[src/rtl/tlu_readout_arbiter.sv]
// Round-robin arbiter that shares one 16-bit FIFO read port between N_SRC
// FIFO-style sources. A grant is held for a whole burst, so a TLU record from
// source 0 (SRC0_WORDS words) is never interleaved with data from other sources.
//
// Ports:
//   BUS_CLK    clock
//   RST        synchronous active-high reset
//   EN         per-source arbitration enable
//   SRC_EMPTY  per-source empty flag
//   SRC_DATA   per-source current word, source i at [16i+15:16i]
//   SRC_READ   per-source pop strobe (combinational from grant and OUT_READ)
//   OUT_READ   downstream pop
//   OUT_EMPTY  downstream empty (combinational)
//   OUT_DATA   current word of the granted source (combinational)
//   OUT_SRC    index of the granted source
//   BUSY       high while a grant is active
//   WORD_CNT   total words delivered, saturating at 16'hffff
module tlu_readout_arbiter #(
  parameter int unsigned N_SRC       = 4,
  parameter int unsigned SRC0_WORDS  = 8,
  parameter int unsigned OTHER_WORDS = 2,
  parameter int unsigned SW          = 3
) (
  input  logic                BUS_CLK,
  input  logic                RST,
  input  logic [N_SRC-1:0]    EN,
  input  logic [N_SRC-1:0]    SRC_EMPTY,
  input  logic [16*N_SRC-1:0] SRC_DATA,
  output logic [N_SRC-1:0]    SRC_READ,
  input  logic                OUT_READ,
  output logic                OUT_EMPTY,
  output logic [15:0]         OUT_DATA,
  output logic [SW-1:0]       OUT_SRC,
  output logic                BUSY,
  output logic [15:0]         WORD_CNT
);

  localparam int unsigned CW = 16;

  typedef enum logic {IDLE, GRANT} state_t;

  state_t          state_q, state_d;
  logic [SW-1:0]   grant_q, grant_d;
  logic [SW-1:0]   last_q, last_d;
  logic [CW-1:0]   burst_q, burst_d;
  logic [CW-1:0]   total_q, total_d;

  logic [N_SRC-1:0] req;
  logic [SW-1:0]    pick;
  logic             found;
  logic             sel_empty;
  logic [15:0]      sel_data;
  logic [CW-1:0]    burst_len;
  logic             pop;

  // Round-robin search starting one past the last granted source.
  always_comb begin
    req   = EN & ~SRC_EMPTY;
    pick  = '0;
    found = 1'b0;
    for (int unsigned k = 1; k <= N_SRC; k++) begin
      int unsigned idx;
      idx = (32'(last_q) + k) % N_SRC;
      if (!found && req[idx]) begin
        found = 1'b1;
        pick  = SW'(idx);
      end
    end
  end

  // Granted-source datapath and burst length.
  always_comb begin
    sel_empty = SRC_EMPTY[grant_q];
    sel_data  = SRC_DATA[{grant_q, 4'b0000} +: 16];
    burst_len = (grant_q == '0) ? CW'(SRC0_WORDS) : CW'(OTHER_WORDS);
  end

  // Next-state and port logic.
  always_comb begin
    state_d   = state_q;
    grant_d   = grant_q;
    last_d    = last_q;
    burst_d   = burst_q;
    total_d   = total_q;
    OUT_EMPTY = 1'b1;
    OUT_DATA  = 16'h0000;
    SRC_READ  = '0;
    pop       = 1'b0;
    case (state_q)
      IDLE: begin
        if (found) begin
          grant_d = pick;
          last_d  = pick;
          burst_d = '0;
          state_d = GRANT;
        end
      end
      GRANT: begin
        OUT_EMPTY         = sel_empty;
        OUT_DATA          = sel_data;
        pop               = OUT_READ & ~sel_empty;
        SRC_READ[grant_q] = pop;
        if (pop) begin
          burst_d = burst_q + CW'(1);
          if (total_q != 16'hffff) total_d = total_q + CW'(1);
          // The pop that completes the burst hands the port back.
          if (burst_q + CW'(1) == burst_len) state_d = IDLE;
        end
      end
      default: state_d = IDLE;
    endcase
  end

  // State register.
  always_ff @(posedge BUS_CLK) begin
    if (RST) begin
      state_q <= IDLE;
      grant_q <= '0;
      last_q  <= SW'(N_SRC - 1);
      burst_q <= '0;
      total_q <= '0;
    end else begin
      state_q <= state_d;
      grant_q <= grant_d;
      last_q  <= last_d;
      burst_q <= burst_d;
      total_q <= total_d;
    end
  end

  assign BUSY     = (state_q == GRANT);
  assign OUT_SRC  = grant_q;
  assign WORD_CNT = total_q;

endmodule

[config.mk]
export PLATFORM = asap7
export DESIGN_NAME = tlu_readout_arbiter
export DESIGN_NICKNAME = d
export VERILOG_FILES = /design/src/rtl/tlu_readout_arbiter.sv
export SDC_FILE = /design/constraint.sdc
export NUM_CORES = 1
export LEC_CHECK = 0
export BUFFER_PORTS_ARGS = -buffer_cell BUFx2_ASAP7_75t_R
export CAP_MARGIN = 20
export CORE_MARGIN = 1
export CORE_UTILIZATION = 35
export CORNER = BC
export DETAILED_ROUTE_END_ITERATION = 16
export SYNTH_ARGS = -nofsm -noshare
export SYNTH_HDL_FRONTEND = slang
export SYNTH_SLANG_ARGS = --single-unit
[constraint.sdc]
# times in ps, capacitances in fF
create_clock -name BUS_CLK -period 250 [get_ports BUS_CLK]
set_input_delay 25 -clock BUS_CLK [delete_from_list [all_inputs] [get_ports BUS_CLK]]
set_output_delay 25 -clock BUS_CLK [all_outputs]
set_load 2 [all_outputs]
==> run_results.csv <==
group,metric,value,unit
status,status,"complete, no violations",
worst_setup_path,r2r_start,"WORD_CNT[5]",
global_routing,grt_overflow,0,
synthesis,ys_top_cells_by_area,"DFFHQNx1, AO21x1, AND2x2",
place,pre_cts_ws,21.7,ps
worst_setup_path,crit_path_end_kind,"output port",
drt,drc_errors,0,
timing,slew_headroom,0.801,
worst_setup_path,rrSetupSlack,23,ps
worst_setup_path,crit_fanout,15,
floorplan,io_pins,116,
synthesis,syn_inst,395,
timing,worst_slack,3.75,ps
power_and_ir_drop,p_total,0.000727,W
timing,setup_viol,0,
timing,timing.hold.ws,7.93,ps
worst_hold_path,hold_path.class,"input pin to flop",
layout,nNetsFinal,588,
clocking,clkTransAtPathRegs,17,ps
synthesis,yosys.area.top_type,"DFFHQNx1",
timing,tightest_slew,63.6,ps
timing,fin_tns_setup,0,ps
global_routing,grt_pass1_vias,3899,
power_and_ir_drop,p_per_area,12900,nW/µm²
synthesis,synthesis.area,44.1,µm²
layout,antenna_cells,0,
timing,fmax,4.06,GHz
place,place.gp.congestion,0.536,
worst_setup_path,worstPathCellList,"AND2x2, AO211x2, AO211x2, BUFx6f, OR3x1, INVx1, BUFx2",
layout,drive_gt1_frac,0.525,
global_routing,grt_max_degree,38,
floorplan,start_util,0.356,
synthesis,ys.warnings.count,1,
worst_hold_path,whs_endpoint,"burst_q[3]",
global_routing,grt_first_pass_wirelength,1740,µm
worst_setup_path,reg2regPathDepth,6,
synthesis,synth_top_cell_area_share,0.245,
floorplan,die_y,13.2,µm
worst_setup_path,reg2reg_to,"WORD_CNT[14]",
timing,maxSlewViolCount,0,
synthesis,syn_nets,470,
drt,vias,3936,
worst_setup_path,worst_ep_arrival_time,221,ps
clocking,htree_levels,2,
drt,vias_per_cell,6.60,
worst_setup_path,critical_path.top_delay_family,"flip-flops",
flow_run,maxCapViolCount,0,
place,port_buffers,114,
floorplan,die_width,13.2,µm
worst_setup_path,critPathLaunchType,"flop",
floorplan,dieArea,175,µm²
worst_setup_path,critPathSlowestCell,"DFFHQNx2",
clocking,cts_made_buffers,5,
worst_setup_path,cp_slowest_stage_delay,53,ps
clocking,clkSinkCount,37,
clocking,cts-root-buf,"BUFx4",
drt,wire_per_inst,1.84,µm
timing,finalHoldViolations,0,
global_routing,gr-usage-all-layers,0.0745,
synthesis,synth.distinct_cells,32,
drt,dr.first_iter.drc_count,85,
timing,finalCritPeriodShare,0.985,
drt,drtPass1Iterations,3,
worst_setup_path,path_common_cell,"AO211x2",
power_and_ir_drop,leakagePower,37.6,nW
timing,rsz0062_at_grt,"true",
place,dp.cells,580,
synthesis,synth_seq_area_share,0.245,
layout,syn2layout_area_growth,28.1,%
floorplan,coreArea,124,µm²
drt,ant_nets,0,
clocking,clk_path_buf_depth,2,
worst_hold_path,hold_depth,3,
synthesis,syn_avg_cell_area,0.112,µm²
clocking,cts_tree,"done",
layout,fin_cells,596,
worst_setup_path,worstPathRequired,225,ps
worst_hold_path,min-delay-start,"RST",
drt,routed_wl,1100,µm
floorplan,rows,41,
synthesis,yosys_register_bits,37,
clocking,insertion_delay,42,ps
timing,final.min_clock_period,246,ps
worst_setup_path,crit_type,"flop to output port",
timing,fin_skew,2.82,ps
place,dpl.hpwl,814,µm
worst_setup_path,path_buf_inv,3,
power_and_ir_drop,ir_worst_vdd,4.17,mV
==> cells by family after synthesis <==
| group | synth area share |
|---|---|
| other | 0.000992 |
| flip-flops | 0.245 |
| buffers and inverters | 0.0827 |
| XOR/XNOR | 0.0182 |
| AND/OR/NAND/NOR | 0.332 |
| AO/OA/AOI/OAI | 0.321 |
==> worst max path at each step <==
stage,startpoint,endpoint,slack [ps],cells after the start
after floorplan,burst_q[0],burst_q[15],4,7
after detailed placement,OUT_SRC[0],SRC_READ[3],22,7
after global routing,OUT_SRC[0],OUT_DATA[10],-3,7
after CTS,OUT_SRC[0],OUT_DATA[11],4,6
final,OUT_SRC[0],SRC_READ[3],4,7
after global placement,burst_q[2],burst_q[15],24,6
==> power breakdown <==
group | switching, W | internal (W)
clock network | 0.0000769 | 0.000107
registers | 0.00000928 | 0.000231
logic | 0.000139 | 0.000164
total | 0.000225 | 0.000501
==> cells in the mapped netlist (all sizes together) <==
| library cell | count |
|---|---|
| BUF | 25 |
| OAI21 | 11 |
| OA21 | 16 |
| INV | 40 |
| AO21 | 53 |
| OR5 | 4 |
| AND4 | 3 |
| OR4 | 12 |
| AND5 | 2 |
| NOR2 | 7 |
| AO211 | 4 |
| AO32 | 1 |
| AOI211 | 6 |
| AO22 | 1 |
| AND2 | 46 |
| DFFHQN | 37 |
| TIELO | 1 |
| AND3 | 18 |
| OA211 | 21 |
| XNOR2 | 5 |
| NOR3 | 4 |
| NAND2 | 16 |
| AO33 | 1 |
| OAI22 | 1 |
| AO31 | 1 |
| OR2 | 27 |
| OR3 | 20 |
| AOI21 | 12 |
==> final cells by class <==
| cell class | instances | area [µm²] |
|---|---|---|
| Fill cell | 687 | 67.3 |
| Clock buffer | 8 | 1.05 |
| Timing Repair Buffer | 135 | 10.6 |
| Tap cell | 82 | 2.39 |
| Sequential cell | 37 | 10.8 |
| Inverter | 40 | 1.78 |
| Tie cell | 1 | 0.0437 |
| Multi-Input combinational cell | 293 | 29.8 |
==> layer usage <==
layer  vias to the layer above  GRT usage  wire (µm)
M1                        1613          -          -
M5                           0     0.0452        104
M4                         107     0.0169         60
M2                        2025      0.156        394
M7                           -          0          0
M6                           0          0          0
M3                         191      0.148        537
==> repair_timing <==
action | in CTS | in global routing
pin swaps | 2 | 2
hold buffers | 0 | 0
gates cloned | 1 | 1
setup buffers | 3 | 3
setup endpoints to repair | 20 | 19
gates resized for setup | 8 | 9
==> worst register-to-register path, stage by stage (launching register included) <==
cell and delay (ps):
DFFHQNx1 47, OR5x1 38, OR4x1 36, AO21x1 26, OR4x1 35, OR2x2 22, AOI211x1 10
==> layout by cell type (no fill, tap or decap), drive strengths merged <==
cell type	instances
AO31	1
OA211	22
OR4	12
AOI21	12
AO21	53
OAI21	11
AO22	1
AND3	18
NOR2	7
TIELO	1
AND2	46
AO32	1
AND4	3
AO33	1
AO211	4
OR3	20
BUF	143
AND5	2
OAI22	1
NAND2	16
OA21	16
OR5	4
AOI211	6
DFFHQN	37
INV	40
OR2	27
NOR3	4
XNOR2	5
==> flip-flops by register name, summed over array words and instances, names as in the netlist <==
register  cells
BUSY          1
WORD_CNT     16
burst_q      16
last_q        2
OUT_SRC       2
==> per-stage QoR <==
step / utilization / instance area (µm²)
2_1_floorplan: - / 44.1
4_1_cts: 0.450 / 55.7
3_5_place_dp: 0.437 / 54.1
6_report: 0.456 / 56.4
5_1_grt: 0.456 / 56.4
3_3_place_gp: 0.437 / 54.1
Power figures use the tool's default switching activity.
